File: config.mk
export PLATFORM = asap7
export DESIGN_NAME = mem_arbiter_flat
export DESIGN_NICKNAME = d
export VERILOG_FILES = /design/src/rtl/mem_arbiter_if.sv /design/src/rtl/mem_arbiter.sv /design/src/flat_wrapper.sv
export SDC_FILE = /design/constraint.sdc
export NUM_CORES = 1
export LEC_CHECK = 0
export BUFFER_PORTS_ARGS = -buffer_cell BUFx2_ASAP7_75t_R
export CORE_ASPECT_RATIO = 0.9
export CORE_UTILIZATION = 50
export CORNER = TC
export DETAILED_ROUTE_END_ITERATION = 6
export GPL_TIMING_DRIVEN = 0
export PLACE_DENSITY = 0.95
export RECOVER_POWER = 50
export SLEW_MARGIN = 0
export SYNTH_ARGS = -nofsm -noshare
export SYNTH_HDL_FRONTEND = slang
export SYNTH_SLANG_ARGS = --single-unit
File: constraint.sdc
# times in ps, capacitances in fF
create_clock -name clk -period 454 [get_ports clk]
set_input_delay 22.7 -clock clk [delete_from_list [all_inputs] [get_ports clk]]
set_output_delay 22.7 -clock clk [all_outputs]
set_load 10 [all_outputs]
File: src/rtl/mem_arbiter_if.sv
// Bundle of fetch-port, data-port and shared-memory signals around the arbiter.
// slave is the arbiter's view; master is the view of the clients plus the memory.
interface mem_arbiter_if;
  logic        if_req;
  logic [31:0] if_addr;
  logic        if_done;
  logic [31:0] if_rdata;
  logic        if_stall;

  logic        d_req;
  logic        d_we;
  logic [31:0] d_addr;
  logic [31:0] d_wdata;
  logic [3:0]  d_wstrb;
  logic        d_done;
  logic [31:0] d_rdata;
  logic        d_stall;

  logic        mem_req;
  logic        mem_we;
  logic [31:0] mem_addr;
  logic [31:0] mem_wdata;
  logic [3:0]  mem_wstrb;
  logic        mem_ack;
  logic [31:0] mem_rdata;

  modport slave (
    input  if_req, if_addr, d_req, d_we, d_addr, d_wdata, d_wstrb, mem_ack, mem_rdata,
    output if_done, if_rdata, if_stall, d_done, d_rdata, d_stall,
           mem_req, mem_we, mem_addr, mem_wdata, mem_wstrb
  );

  modport master (
    output if_req, if_addr, d_req, d_we, d_addr, d_wdata, d_wstrb, mem_ack, mem_rdata,
    input  if_done, if_rdata, if_stall, d_done, d_rdata, d_stall,
           mem_req, mem_we, mem_addr, mem_wdata, mem_wstrb
  );
endinterface

File: src/rtl/mem_arbiter.sv
// Two-port (fetch/data) arbiter onto one memory: data wins ties, fetch is forced in after
// STARVE_MAX consecutive data grants; each access is a grant cycle plus BUSY until mem_ack.
module mem_arbiter #(
  parameter int STARVE_MAX = 4
) (
  input logic          clk,
  input logic          rst,
  mem_arbiter_if.slave bus
);
  localparam int CW = (STARVE_MAX > 0) ? $clog2(STARVE_MAX + 1) : 1;

  typedef enum logic [1:0] {IDLE, BUSY_I, BUSY_D} state_t;

  state_t        state, state_nxt;
  logic [CW-1:0] starve_cnt;
  logic          starved;
  logic          grant_i, grant_d;
  logic          req_we;
  logic [31:0]   req_addr;
  logic [31:0]   req_wdata;
  logic [3:0]    req_wstrb;

  assign starved = (starve_cnt == CW'(STARVE_MAX));
  assign grant_i = (state == IDLE) && bus.if_req && (!bus.d_req || starved);
  assign grant_d = (state == IDLE) && bus.d_req && !grant_i;

  always_ff @(posedge clk or negedge rst) begin
    if (!rst) begin
      state <= IDLE;
    end else begin
      state <= state_nxt;
    end
  end

  always_comb begin
    state_nxt = state;
    case (state)
      IDLE: begin
        if (grant_i) begin
          state_nxt = BUSY_I;
        end else if (grant_d) begin
          state_nxt = BUSY_D;
        end
      end
      BUSY_I, BUSY_D: begin
        if (bus.mem_ack) begin
          state_nxt = IDLE;
        end
      end
      default: state_nxt = IDLE;
    endcase
  end

  // Done pulses come straight from mem_ack so the client sees completion in the ack cycle.
  always_comb begin
    bus.mem_req   = 1'b0;
    bus.mem_we    = 1'b0;
    bus.mem_wstrb = 4'b0000;
    bus.if_done   = 1'b0;
    bus.d_done    = 1'b0;
    case (state)
      BUSY_I: begin
        bus.mem_req = 1'b1;
        bus.if_done = bus.mem_ack;
      end
      BUSY_D: begin
        bus.mem_req   = 1'b1;
        bus.mem_we    = req_we;
        bus.mem_wstrb = req_wstrb;
        bus.d_done    = bus.mem_ack;
      end
      default: ;
    endcase
  end

  assign bus.mem_addr  = req_addr;
  assign bus.mem_wdata = req_wdata;
  assign bus.if_rdata  = bus.if_done ? bus.mem_rdata : 32'h0;
  assign bus.d_rdata   = (bus.d_done && !req_we) ? bus.mem_rdata : 32'h0;
  assign bus.if_stall  = bus.if_req && !bus.if_done;
  assign bus.d_stall   = bus.d_req && !bus.d_done;

  always_ff @(posedge clk or negedge rst) begin
    if (!rst) begin
      req_we     <= 1'b0;
      req_addr   <= 32'h0;
      req_wdata  <= 32'h0;
      req_wstrb  <= 4'b0000;
      starve_cnt <= '0;
    end else if (grant_i) begin
      req_we     <= 1'b0;
      req_addr   <= bus.if_addr & 32'hFFFF_FFFC;
      req_wdata  <= 32'h0;
      req_wstrb  <= 4'b0000;
      starve_cnt <= '0;
    end else if (grant_d) begin
      req_we     <= bus.d_we;
      req_addr   <= bus.d_addr & 32'hFFFF_FFFC;
      req_wdata  <= bus.d_wdata;
      req_wstrb  <= bus.d_we ? bus.d_wstrb : 4'b0000;
      if (bus.if_req && !starved) begin
        starve_cnt <= starve_cnt + CW'(1);
      end
    end
  end
endmodule
File: src/flat_wrapper.sv
// flat-port wrapper written by rule: the top's interface ports become plain ports
module mem_arbiter_flat 
#(
  parameter int STARVE_MAX = 4
)
  (clk, rst, bus_if_req, bus_if_addr, bus_d_req, bus_d_we, bus_d_addr, bus_d_wdata, bus_d_wstrb, bus_mem_ack, bus_mem_rdata, bus_if_done, bus_if_rdata, bus_if_stall, bus_d_done, bus_d_rdata, bus_d_stall, bus_mem_req, bus_mem_we, bus_mem_addr, bus_mem_wdata, bus_mem_wstrb);
  mem_arbiter_if bus_i ();
  input logic clk;
  input logic rst;
  input wire logic [$bits(bus_i.if_req)-1:0] bus_if_req;
  input wire logic [$bits(bus_i.if_addr)-1:0] bus_if_addr;
  input wire logic [$bits(bus_i.d_req)-1:0] bus_d_req;
  input wire logic [$bits(bus_i.d_we)-1:0] bus_d_we;
  input wire logic [$bits(bus_i.d_addr)-1:0] bus_d_addr;
  input wire logic [$bits(bus_i.d_wdata)-1:0] bus_d_wdata;
  input wire logic [$bits(bus_i.d_wstrb)-1:0] bus_d_wstrb;
  input wire logic [$bits(bus_i.mem_ack)-1:0] bus_mem_ack;
  input wire logic [$bits(bus_i.mem_rdata)-1:0] bus_mem_rdata;
  output wire logic [$bits(bus_i.if_done)-1:0] bus_if_done;
  output wire logic [$bits(bus_i.if_rdata)-1:0] bus_if_rdata;
  output wire logic [$bits(bus_i.if_stall)-1:0] bus_if_stall;
  output wire logic [$bits(bus_i.d_done)-1:0] bus_d_done;
  output wire logic [$bits(bus_i.d_rdata)-1:0] bus_d_rdata;
  output wire logic [$bits(bus_i.d_stall)-1:0] bus_d_stall;
  output wire logic [$bits(bus_i.mem_req)-1:0] bus_mem_req;
  output wire logic [$bits(bus_i.mem_we)-1:0] bus_mem_we;
  output wire logic [$bits(bus_i.mem_addr)-1:0] bus_mem_addr;
  output wire logic [$bits(bus_i.mem_wdata)-1:0] bus_mem_wdata;
  output wire logic [$bits(bus_i.mem_wstrb)-1:0] bus_mem_wstrb;
  assign bus_i.if_req = bus_if_req;
  assign bus_i.if_addr = bus_if_addr;
  assign bus_i.d_req = bus_d_req;
  assign bus_i.d_we = bus_d_we;
  assign bus_i.d_addr = bus_d_addr;
  assign bus_i.d_wdata = bus_d_wdata;
  assign bus_i.d_wstrb = bus_d_wstrb;
  assign bus_i.mem_ack = bus_mem_ack;
  assign bus_i.mem_rdata = bus_mem_rdata;
  assign bus_if_done = bus_i.if_done;
  assign bus_if_rdata = bus_i.if_rdata;
  assign bus_if_stall = bus_i.if_stall;
  assign bus_d_done = bus_i.d_done;
  assign bus_d_rdata = bus_i.d_rdata;
  assign bus_d_stall = bus_i.d_stall;
  assign bus_mem_req = bus_i.mem_req;
  assign bus_mem_we = bus_i.mem_we;
  assign bus_mem_addr = bus_i.mem_addr;
  assign bus_mem_wdata = bus_i.mem_wdata;
  assign bus_mem_wstrb = bus_i.mem_wstrb;
  mem_arbiter #(.STARVE_MAX(STARVE_MAX)) u_core (.clk(clk), .rst(rst), .bus(bus_i));
endmodule
; Word level (Yosys, flattened, before mapping)
; Index checks and enable logic that the tools add are counted.
[totals]
regBits = 74
wordCells = 56
out_inout_bits = 138
input_bits = 138
[classes]
eq_ne = 5
muxes = 23
addsub = 1
reduce_logical = 21
[ops]
columns = operator, count
row1 = $mux 32, 6
row2 = $mux 4, 4
row3 = $mux 3, 3
row4 = $logic_and 1x1->1, 8
row5 = $logic_not 1->1, 6
row6 = $mux 1, 6
row7 = $mux 2, 3
row8 = $pmux 2 s2, 1
row9 = $reduce_and 2->1, 2
row10 = $reduce_bool 2->1, 2
row11 = $add 3x1->3 const B, 1
row12 = $eq 3x3->1 const B, 1
row13 = $ne 3x1->1 const B, 1
row14 = $eq 2x1->1 const B, 1
row15 = $eq 2x2->1 const B, 1
row16 = $logic_not 2->1, 1
row17 = $ne 2x1->1 const B, 1
row18 = $reduce_or 2->1, 1
row19 = $logic_or 1x1->1, 1

; Depth between registers and ports, before layout
; Gate-level depths: netlist of run 1.
[depth]
depth_word = 8
depth_mapped = 6
mapped_depth_nobuf = 4

; Worst setup path after synthesis of run 1
; OpenSTA, ideal clock, no wires.
[synth_path]
kind = reg2out
startpoint = reg u_core.state[1]
endpoint = out bus_d_rdata[23]
t_arrival_ps = 264.1
path_buffers = 2
path_stages_with_launch = 6
setup_slack_ps = 167.2
required_ps = 431.3
path_cell_list = DFFASRHQNx1 -> BUFx6f -> INVx2 -> AND3x1 -> BUFx2 -> AND3x1
[synth_between]
elab_chain_cells = 4
[synth_lines]
columns = element, line_no
row1 = start: declaration, mem_arbiter.sv:14  ; state_t state, state_nxt;
row2 = start signal: assignment, mem_arbiter.sv:31  ; state <= state_nxt;
row3 = $eq 2x2->1, mem_arbiter.sv:61  ; case (state)
row4 = $mux 1, mem_arbiter.sv:61
row5 = via bus_d_done, flat_wrapper.sv:22  ; output wire logic [$bits(bus_i.d_done)-1:0] bus_d_done;
row6 = $logic_and 1x1->1, mem_arbiter.sv:79  ; assign bus.d_rdata = (bus.d_done && !req_we) ? bus.mem_rdata : 32'h0;
row7 = $mux 32, mem_arbiter.sv:79
row8 = end: declaration, flat_wrapper.sv:23  ; output wire logic [$bits(bus_i.d_rdata)-1:0] bus_d_rdata;
; The timed path passes the listed nets, and every way through them passes these cells.

; Worst setup path in the final report of run 1
[layout_path]
startpoint = reg u_core.state[0]
endpoint = out bus_if_rdata[24]
[layout_between]
elab_chain_cells = 3
[layout_lines]
columns = element, line_no
row1 = $eq 2x1->1, mem_arbiter.sv:61
row2 = $mux 1, mem_arbiter.sv:61
row3 = $mux 32, mem_arbiter.sv:78  ; assign bus.if_rdata = bus.if_done ? bus.mem_rdata : 32'h0;
row4 = end: declaration, flat_wrapper.sv:20  ; output wire logic [$bits(bus_i.if_rdata)-1:0] bus_if_rdata;
; Every way passes these cells.

==> results of run 1 <==
## logic make-up after synthesis
family | Yosys count
buf+inv | 116
simple gates | 153
other cells | 2
flops | 72
xor+xnor | 2
compound gates | 107
## metal layers
layer / track usage [%] / vias to the layer above / wire length [um]
M3: 29.8 / 605 / 965
M1: - / 2320 / -
M7: 0 / - / 0
M6: 0 / 0 / 0
M4: 4.56 / 185 / 274
M5: 7.79 / 0 / 181
M2: 25.6 / 3241 / 566
## cell type report
cell class / instances / area share, %
clock inverters: 5 / 0.410
flip-flops and latches: 72 / 29.5
clock buffers: 11 / 1.26
inverters: 75 / 3.61
repair buffers: 342 / 26.9
multi-input cells: 262 / 28.8
well taps: 76 / 2.39
plain buffers: 41 / 3.62
tie cells: 74 / 3.50
## critical path, stage by stage (launching register included)
cell	delay [ps]
DFFASRHQNx1	72
BUFx2	42
INVx3	13
AND3x1	44
BUFx2	42
AND2x2	27
BUFx2	37
## worst paths after layout
kind / slack, ps / cells after the start / endpoint
min in group asynchronous: 21 / 4 / u_core.bus.mem_wdata[24]$_DFFE_PN0P_
setup / recovery: 88 / 6 / bus_if_rdata[24]
hold / removal: 5 / 3 / u_core.starve_cnt[0]$_DFFE_PN0P_
max in group asynchronous: 389 / 4 / u_core.bus.mem_addr[3]$_DFFE_PN0P_
setup reg to reg: 165 / 6 / u_core.bus.mem_addr[8]$_DFFE_PN0P_
hold reg to reg: 68 / 2 / u_core.req_wstrb[2]$_DFFE_PN0P_
## power by group through the flow
| stage | sequential (mW) | combinational [mW] | clock (mW) |
|---|---|---|---|
| 2_1_floorplan | 0.353 | 0.790 | 0 |
| 6_report | 0.353 | 1.00 | 0.117 |
| 4_1_cts | 0.352 | 0.998 | 0.117 |
| 3_5_place_dp | 0.358 | 0.986 | 0 |
| 3_3_place_gp | 0.357 | 0.975 | 0 |
| 5_1_grt | 0.358 | 1.03 | 0.125 |
## Yosys cell counts
| cell | count | area, um2 |
|---|---|---|
| AND2x2 | 33 | 2.89 |
| AND3x1 | 44 | 3.85 |
| AND4x1 | 36 | 3.67 |
| AO21x1 | 38 | 3.32 |
| AO32x1 | 6 | 0.700 |
| BUFx2 | 30 | 2.19 |
| BUFx3 | 6 | 0.525 |
| BUFx6f | 5 | 0.729 |
| DFFASRHQNx1 | 72 | 27.3 |
| INVx1 | 72 | 3.15 |
| INVx2 | 2 | 0.117 |
| INVx3 | 1 | 0.0729 |
| NAND2x1 | 2 | 0.175 |
| NAND3x1 | 2 | 0.321 |
| NOR2x1 | 2 | 0.175 |
| OA211x2 | 31 | 3.62 |
| OA21x2 | 1 | 0.102 |
| OA22x2 | 30 | 4.37 |
| OAI21x1 | 1 | 0.117 |
| OR2x2 | 30 | 2.62 |
| OR3x1 | 3 | 0.262 |
| OR4x2 | 1 | 0.117 |
| TIEHIx1 | 1 | 0.0437 |
| TIELOx1 | 1 | 0.0437 |
| XOR2x2 | 2 | 0.321 |
## sequential cells by signal, summed over array words and instances, names as in the netlist
signal	cells
u_core.req_we	1
u_core.state	2
u_core.starve_cnt	3
u_core.bus.mem_addr	30
u_core.req_wstrb	4
u_core.bus.mem_wdata	32
## what timing repair did
action | 4_1_cts | 5_1_grt
endpoints found under the hold margin | 69 | 24
hold buffers | 68 | 3
gates resized for setup | 0 | 0
==> flow_summary.toml, run 1 <==
[outcome]
status = "completed"

[timing]
max_clock_freq_ghz = 2.73
finalHoldViolCount = 0
relSlewSlack_pct = 59.9
period_minus_slack_ps = 366
final-setup-viol-count = 0
fin_skew_ps = 3.50
hold_slack_ps = 5.15
min_period_over_period_pct = 80.6
timing.final.max_slew_violations = 0
tns_ps = 0
worst_slack_ps = 88.2
tightestPinTransition_ps = 128
rsz0062_at_grt = "false"

[route]
detail-route-antenna-nets = 0
dr.first_iter.drc_count = 161
vias = 6351
dr.pass1.iters = 4
vias_per_cell = 6.63
finalWirelength_um = 1990
drc = 0
routedWlPerCell_um = 2.08

[setup_path]
r2r-start = "u_core.starve_cnt[0]$_DFFE_PN0P_"
critPathArrivalTime_ps = 343
worstPathRequired_ps = 431
path_max_fanout = 10
critPathLaunch = "u_core.state[0]$_DFFE_PN0P_"
critPathKind = "reg2out"
worstSetupEndpointType = "output pin"
cp-start-kind = "flip-flop"

[hold_path]
hold_start = "bus_if_req"
hp-class = "in2reg"

[floorplanning]
io-pin-count = 276
coreArea_um2 = 119
die_h_um = 12.5
rows = 38
die_area_um2 = 170
die_w_um = 13.6
start_util_pct = 51.3

[finish]
layout_commonest_cell = "BUFx2"
register_area_um2 = 27.3
post-route-util_pct = 78.1
layout_common_cells = "BUFx2 (375), INVx1 (72), DFFASRHQNx1 (72), TIEHIx1 (72), AND3x1 (44)"
diodes = 0
area_growth_pct = 52.2
final_net_count = 1015
multi_input_area_um2 = 26.6
drive_above_1_share_pct = 60.1
fillCellCount = 555
stdcell_count = 958
post-route-cell-area_um2 = 92.6

[yosys]
ys_ff_latch = 72
synth_seq_area_share_pct = 44.9
synth_comb_area_leader = "simple AND/OR/NAND/NOR gates"
synth_simple_gate_area_share_pct = 23.2
avgSynthCellArea_um2 = 0.135
synthCells = 452
yosys_warnings = 1
syn_area_um2 = 60.8
synth_adder_area_share_pct = 0
synth-xor-area-share_pct = 0.528
ys_types = 25
synth_compound_area_share_pct = 20.1

[global_route]
grt_usage_pct = 13.8
grt_max_degree = 73
overflow = 0
grt_pass1_wl_um = 2960
grt_pass1_vias = 6302

[power_and_ir_drop]
internal-power_mw = 0.695
seqPwrFrac_pct = 23.9
power.switching_mw = 0.781
power_mw = 1.48
comb_power_share_pct = 68.1
vdd_drop_max_uv = 5320
swShare_pct = 52.9
cellPowerDensity_mw_per_mm2 = 15900
p_leak_nw = 74.7
clkPwrFrac_pct = 8.0

[clock_network]
clk_path_buf_depth = 2
cts_sinks = 72
cts_root_buffer = "BUFx4"
cts_buffers = 9
clk_latency_ps = 62
cts.clk_slew.worst_paths_ps = 22
cts_tree = "built"
cts_max_level = 3
cts_setup_buffers = 0

[placed_design]
dp_hpwl_um = 1450
port_buffers = 269
dp_slack_ps = 171
place_inst = 869
gp_congestion = 0.583
place_area_um2 = 85.8

[job]
maxCapViolCount = 0
No activity file was read; power rests on OpenSTA's default activity.
==> run 2, diff against run 1 <==
--- a/config.mk
+++ b/config.mk
@@ -5,13 +5,14 @@
 export SDC_FILE = /design/constraint.sdc
 export NUM_CORES = 1
 export LEC_CHECK = 0
+export ABC_AREA = 1
 export BUFFER_PORTS_ARGS = -buffer_cell BUFx2_ASAP7_75t_R
 export CORE_ASPECT_RATIO = 0.9
-export CORE_UTILIZATION = 50
+export CORE_UTILIZATION = 47
 export CORNER = TC
 export DETAILED_ROUTE_END_ITERATION = 6
 export GPL_TIMING_DRIVEN = 0
-export PLACE_DENSITY = 0.95
+export PLACE_DENSITY = 0.92
 export RECOVER_POWER = 50
 export SLEW_MARGIN = 0
 export SYNTH_ARGS = -nofsm -noshare
==> constraint.sdc (replaced) <==
# times in ps, capacitances in fF
create_clock -name clk -period 341 [get_ports clk]
set_input_delay 17.05 -clock clk [delete_from_list [all_inputs] [get_ports clk]]
set_output_delay 17.05 -clock clk [all_outputs]
set_load 10 [all_outputs]
==> flow_summary.toml, run 2 <==
[outcome]
status = "completed"

[finish]
diodes = 0
register_area_um2 = 27.3
largest_reg_flops = 32
layout_commonest_cell = "BUFx2"
post-route-util_pct = 77.6
area_growth_pct = 62.6
final_net_count = 1172
layout_common_cells = "BUFx2 (482), AND3x1 (99), DFFASRHQNx1 (72), TIEHIx1 (72), INVx1 (68)"
fillCellCount = 595
multi_input_area_um2 = 30.9
drive_above_1_share_pct = 54.7

[route]
detail-route-antenna-nets = 0
vias_per_cell = 6.35
drc = 0
dr.first_iter.drc_count = 195
dr.pass1.iters = 4
routedWlPerCell_um = 2.02
finalWirelength_um = 2270
vias = 7118

[power_and_ir_drop]
seqPwrFrac_pct = 21.7
clkPwrFrac_pct = 8.6
comb_power_share_pct = 69.7
internal-power_mw = 1.03
vdd_drop_max_uv = 8220
cellPowerDensity_mw_per_mm2 = 20700
swShare_pct = 53.5
power.switching_mw = 1.18
p_leak_nw = 82.4

[global_route]
grt_pass1_wl_um = 3330
grt_max_degree = 73
overflow = 0
grt_usage_pct = 13.5
grt_pass1_vias = 6613

[floorplanning]
die_w_um = 14.5
die_area_um2 = 191
io-pin-count = 276
start_util_pct = 47.7
coreArea_um2 = 137
die_h_um = 13.2
rows = 41

[yosys]
synth_top_area_share_pct = 41.6
yosys.area.top_type = "DFFASRHQNx1"
yosys_warnings = 1
syn_area_um2 = 65.6
yosysMostFrequentCell = "AND3x1"
yosys-top-cells-area = "DFFASRHQNx1 (42%), AND3x1 (13%), AOI21x1 (11%)"
synthCells = 490
ys_types = 24
async_flop_share_pct = 100
avgSynthCellArea_um2 = 0.134
synth_ff_type = "DFFASRHQNx1"
ys_ff_latch = 72
synth_common_cells = "AND3x1 (99), DFFASRHQNx1 (72), INVx1 (68), AOI21x1 (61), NOR2x1 (42)"
synth_seq_area_share_pct = 41.6

[hold_path]
min_path_cells = 4
hp-class = "in2reg"
hold_start = "bus_d_wdata[17]"
hold_end = "u_core.bus.mem_wdata[17]$_DFFE_PN0P_"

[timing]
timing.final.max_slew_violations = 0
tightestPinTransition_ps = 129
min_period_over_period_pct = 95.4
fin_skew_ps = 3.94
max_clock_freq_ghz = 3.07
relSlewSlack_pct = 59.7
final-setup-viol-count = 0
tns_ps = 0
finalHoldViolCount = 0
rsz0062_at_grt = "false"
period_minus_slack_ps = 325

[job]
maxCapViolCount = 0

[setup_path]
worstSetupEndpointType = "output pin"
r2r-end = "u_core.bus.mem_addr[11]$_DFFE_PN0P_"
critPathArrivalTime_ps = 308
rr_worst_depth = 7
worstPathRequired_ps = 324
rrSetupSlack_ps = 67
r2r-start = "u_core.state[0]$_DFFE_PN0P_"
critPathKind = "reg2out"
path_max_fanout = 10
cp-start-kind = "flip-flop"

[clock_network]
clk_path_buf_depth = 2
cts_resized = 0
cts_max_level = 3
cts_buffers = 9
cts_sinks = 72
cts_root_buffer = "BUFx4"
clk_latency_ps = 64
cts_tree = "built"
cts.clk_slew.worst_paths_ps = 24

[placed_design]
dp_hpwl_um = 1410
port_buffers = 268
gp_congestion = 0.585
run 2: timing repair:
item / in CTS / in global routing
setup endpoints to repair: 5 / 0
hold buffers: 160 / 30
setup buffers: 1 / 0
hold endpoints to repair: 70 / 45
run 2: cell type report:
class	instances	share of cell area, %
Tap cell	82	2.24
Timing Repair Buffer	461	31.5
Clock inverter	3	0.219
Tie cell	74	3.03
Buffer	44	3.96
Clock buffer	13	1.60
Sequential cell	72	25.6
Inverter	71	2.95
Multi-Input combinational cell	301	28.9
run 2: how the worst max path moves through the flow:
stage                                      startpoint               end  slack (ps)  depth (start not counted)
after floorplan           u_core.state[1]$_DFFE_PN0P_   bus_d_rdata[23]          64                          5
after global placement    u_core.state[1]$_DFFE_PN0P_   bus_d_rdata[29]          73                          6
after detailed placement  u_core.state[1]$_DFFE_PN0P_   bus_d_rdata[29]          71                          6
after CTS                 u_core.state[0]$_DFFE_PN0P_  bus_if_rdata[24]          16                          4
after global routing      u_core.state[0]$_DFFE_PN0P_  bus_if_rdata[30]           3                          4
final                     u_core.state[0]$_DFFE_PN0P_   bus_if_rdata[2]          16                          4
run 2: critical path, stage by stage (launching register included):
cell and delay (ps):
DFFASRHQNx1 86, NOR2x1 42, BUFx2 44, AND3x1 31, BUFx2 39
run 2: stage by stage:
stage / hold slack (ps) / setup slack [ps] / area [um2] / std cells / total power [mW]
5_1_grt: 0.366 / 2.84 / 107 / 1121 / 2.27
2_1_floorplan: -4.11 / 63.7 / 68.8 / 562 / 1.62
3_5_place_dp: 43.7 / 71.4 / 90.7 / 912 / 1.89
3_3_place_gp: 43.3 / 72.9 / 90.7 / 912 / 1.88
4_1_cts: 0.0269 / 16.3 / 104 / 1089 / 2.18
6_report: 3.84 / 15.7 / 107 / 1121 / 2.21
run 2: cells by family after synthesis:
kind of cell           count (synthesis)  synth area share (%)
buffers and inverters                115                  11.2
flip-flops                            72                  41.6
AO/OA/AOI/OAI                        109                  20.8
XOR/XNOR                               1                 0.244
other                                  2                 0.133
AND/OR/NAND/NOR                      191                  26.0
run 2: power by group through the flow:
| stage | clock [mW] | sequential, mW | combinational, mW |
|---|---|---|---|
| after global routing | 0.197 | 0.485 | 1.58 |
| final | 0.191 | 0.479 | 1.54 |
| after global placement | 0 | 0.485 | 1.40 |
| after detailed placement | 0 | 0.488 | 1.41 |
| after floorplan | 0 | 0.481 | 1.14 |
| after CTS | 0.189 | 0.477 | 1.51 |
run 2: per-layer routing:
layer	vias up	wire length, um	track usage, %
M3	675	1130	27.2
M4	181	301	5.80
M5	0	152	6.21
M1	2613	-	-
M6	0	0	0
M7	-	0	0
M2	3649	689	27.5
==> run 3, diff against run 2 <==
--- a/config.mk
+++ b/config.mk
@@ -7,12 +7,14 @@
 export LEC_CHECK = 0
 export ABC_AREA = 1
 export BUFFER_PORTS_ARGS = -buffer_cell BUFx2_ASAP7_75t_R
+export CELL_PAD_IN_SITES_DETAIL_PLACEMENT = 1
+export CELL_PAD_IN_SITES_GLOBAL_PLACEMENT = 2
 export CORE_ASPECT_RATIO = 0.9
-export CORE_UTILIZATION = 47
+export CORE_UTILIZATION = 28
 export CORNER = TC
 export DETAILED_ROUTE_END_ITERATION = 6
 export GPL_TIMING_DRIVEN = 0
-export PLACE_DENSITY = 0.92
+export PLACE_DENSITY = 0.93
 export RECOVER_POWER = 50
 export SLEW_MARGIN = 0
 export SYNTH_ARGS = -nofsm -noshare
==> flow_summary.toml, run 3 (synthesis results as in run 2) <==
[floorplanning]
coreArea_um2 = 230
rows = 53
die_h_um = 16.5
die_area_um2 = 300
start_util_pct = 28.5
io-pin-count = 276
die_w_um = 18.1

[route]
vias = 6721
vias_per_cell = 5.84
dr.first_iter.drc_count = 91
finalWirelength_um = 2460
routedWlPerCell_um = 2.14
detail-route-antenna-nets = 0
dr.pass1.iters = 4
drc = 0

[timing]
rsz0062_at_grt = "false"
finalHoldViolCount = 0
max_clock_freq_ghz = 3.09
min_period_over_period_pct = 95.0
final-setup-viol-count = 0
hold_slack_ps = 2.21
fin_skew_ps = 3.40
worst_slack_ps = 17.1
tns_ps = 0
tightestPinTransition_ps = 113
period_minus_slack_ps = 324
timing.final.max_slew_violations = 0
relSlewSlack_pct = 64.6

[clock_network]
cts_max_level = 3
clk_path_buf_depth = 2
cts_buffers = 9
cts_root_buffer = "BUFx4"
cts_sinks = 72
cts_tree = "built"
cts_resized = 0
clk_latency_ps = 64
cts.clk_slew.worst_paths_ps = 24

[finish]
largest_reg_flops = 32
fillCellCount = 1722
final_net_count = 1177
register_area_um2 = 27.3
area_growth_pct = 64.1
post-route-cell-area_um2 = 108
drive_above_1_share_pct = 54.9
layout_commonest_cell = "BUFx2"
multi_input_area_um2 = 30.9
diodes = 0
layout_common_cells = "BUFx2 (488), AND3x1 (99), DFFASRHQNx1 (72), TIEHIx1 (72), INVx1 (68)"

[placed_design]
gp_congestion = 0.555
port_buffers = 268
dp_hpwl_um = 1660
place_area_um2 = 92.2
dp_slack_ps = 69.7

[global_route]
grt_usage_pct = 9.94
overflow = 0
grt_pass1_wl_um = 3720
grt_max_degree = 25
grt_pass1_vias = 6968

[setup_path]
path_max_fanout = 10
critPathKind = "reg2out"
cp-start-kind = "flip-flop"
critPathArrivalTime_ps = 307
worstPathRequired_ps = 324
worstSetupEndpointType = "output pin"

[power_and_ir_drop]
cellPowerDensity_mw_per_mm2 = 20500
p_leak_nw = 82.5
vdd_drop_max_uv = 6380

[job]
maxCapViolCount = 0

[hold_path]
hp-class = "in2reg"

[outcome]
status = "completed"
[run 3: changes by cell type in the layout (fill, tap and decap cells not counted)]
cell	change
INVx3	-1
INVx5	+1
BUFx2	+6
BUFx10	-1
[run 3: path summary, 6_finish.rpt]
path | from | end | slack, ps | cells past startpoint
setup reg to reg | u_core.state[0]$_DFFE_PN0P_ | u_core.bus.mem_addr[2]$_DFFE_PN0P_ | 63 | 7
hold / removal | bus_d_wdata[22] | u_core.bus.mem_wdata[22]$_DFFE_PN0P_ | 2 | 4
min in group asynchronous | rst | u_core.bus.mem_addr[6]$_DFFE_PN0P_ | 14 | 5
max in group asynchronous | rst | u_core.bus.mem_wdata[18]$_DFFE_PN0P_ | 204 | 6
hold reg to reg | u_core.bus.mem_wdata[7]$_DFFE_PN0P_ | u_core.bus.mem_wdata[7]$_DFFE_PN0P_ | 70 | 2
setup / recovery | u_core.state[0]$_DFFE_PN0P_ | bus_if_rdata[21] | 17 | 4
[run 3: cell type report]
cell class,count,share of cell area [%]
Tie cell,74,3.01
Inverter,71,2.92
Clock buffer,13,1.46
Buffer,44,3.93
Sequential cell,72,25.3
Timing Repair Buffer,466,31.6
Tap cell,106,2.87
Multi-Input combinational cell,301,28.7
Clock inverter,3,0.244
[run 3: worst max-delay path, stage by stage (launching register included)]
cell and delay [ps]:
DFFASRHQNx1 86, NOR2x1 41, BUFx2 43, AND3x1 31, BUFx2 38
[run 3: metrics by stage]
| stage | utilization, % | cells | power [mW] |
|---|---|---|---|
| 6_report | 46.8 | 1150 | 2.20 |
| 3_5_place_dp | 40.0 | 939 | 1.91 |
| 4_1_cts | 46.9 | 1147 | 2.20 |
| 2_1_floorplan | - | 562 | 1.62 |
| 3_3_place_gp | 39.7 | 936 | 1.90 |
| 5_1_grt | 46.8 | 1150 | 2.27 |
[run 3: repair_timing]
action	4_1_cts	5_1_grt
hold buffers	191	3
setup endpoints to repair	17	0
hold endpoints to repair	115	3
setup buffers	1	0
[run 3: per-layer routing]
layer	track usage, %	share of wire [%]	wire [um]	vias to the layer above
M1	-	-	-	2623
M2	19.5	34	842	3486
M3	20.8	49	1200	444
M4	5.00	12	289	168
M5	3.14	5.2	128	0
M6	0	0	0	0
M7	0	0	0	-
[run 3: report_power, final]
| part | internal [mW] | switching (mW) |
|---|---|---|
| combinational | 0.503 | 1.04 |
| clock | 0.0889 | 0.0964 |
| sequential | 0.427 | 0.0505 |
| total | 1.02 | 1.18 |
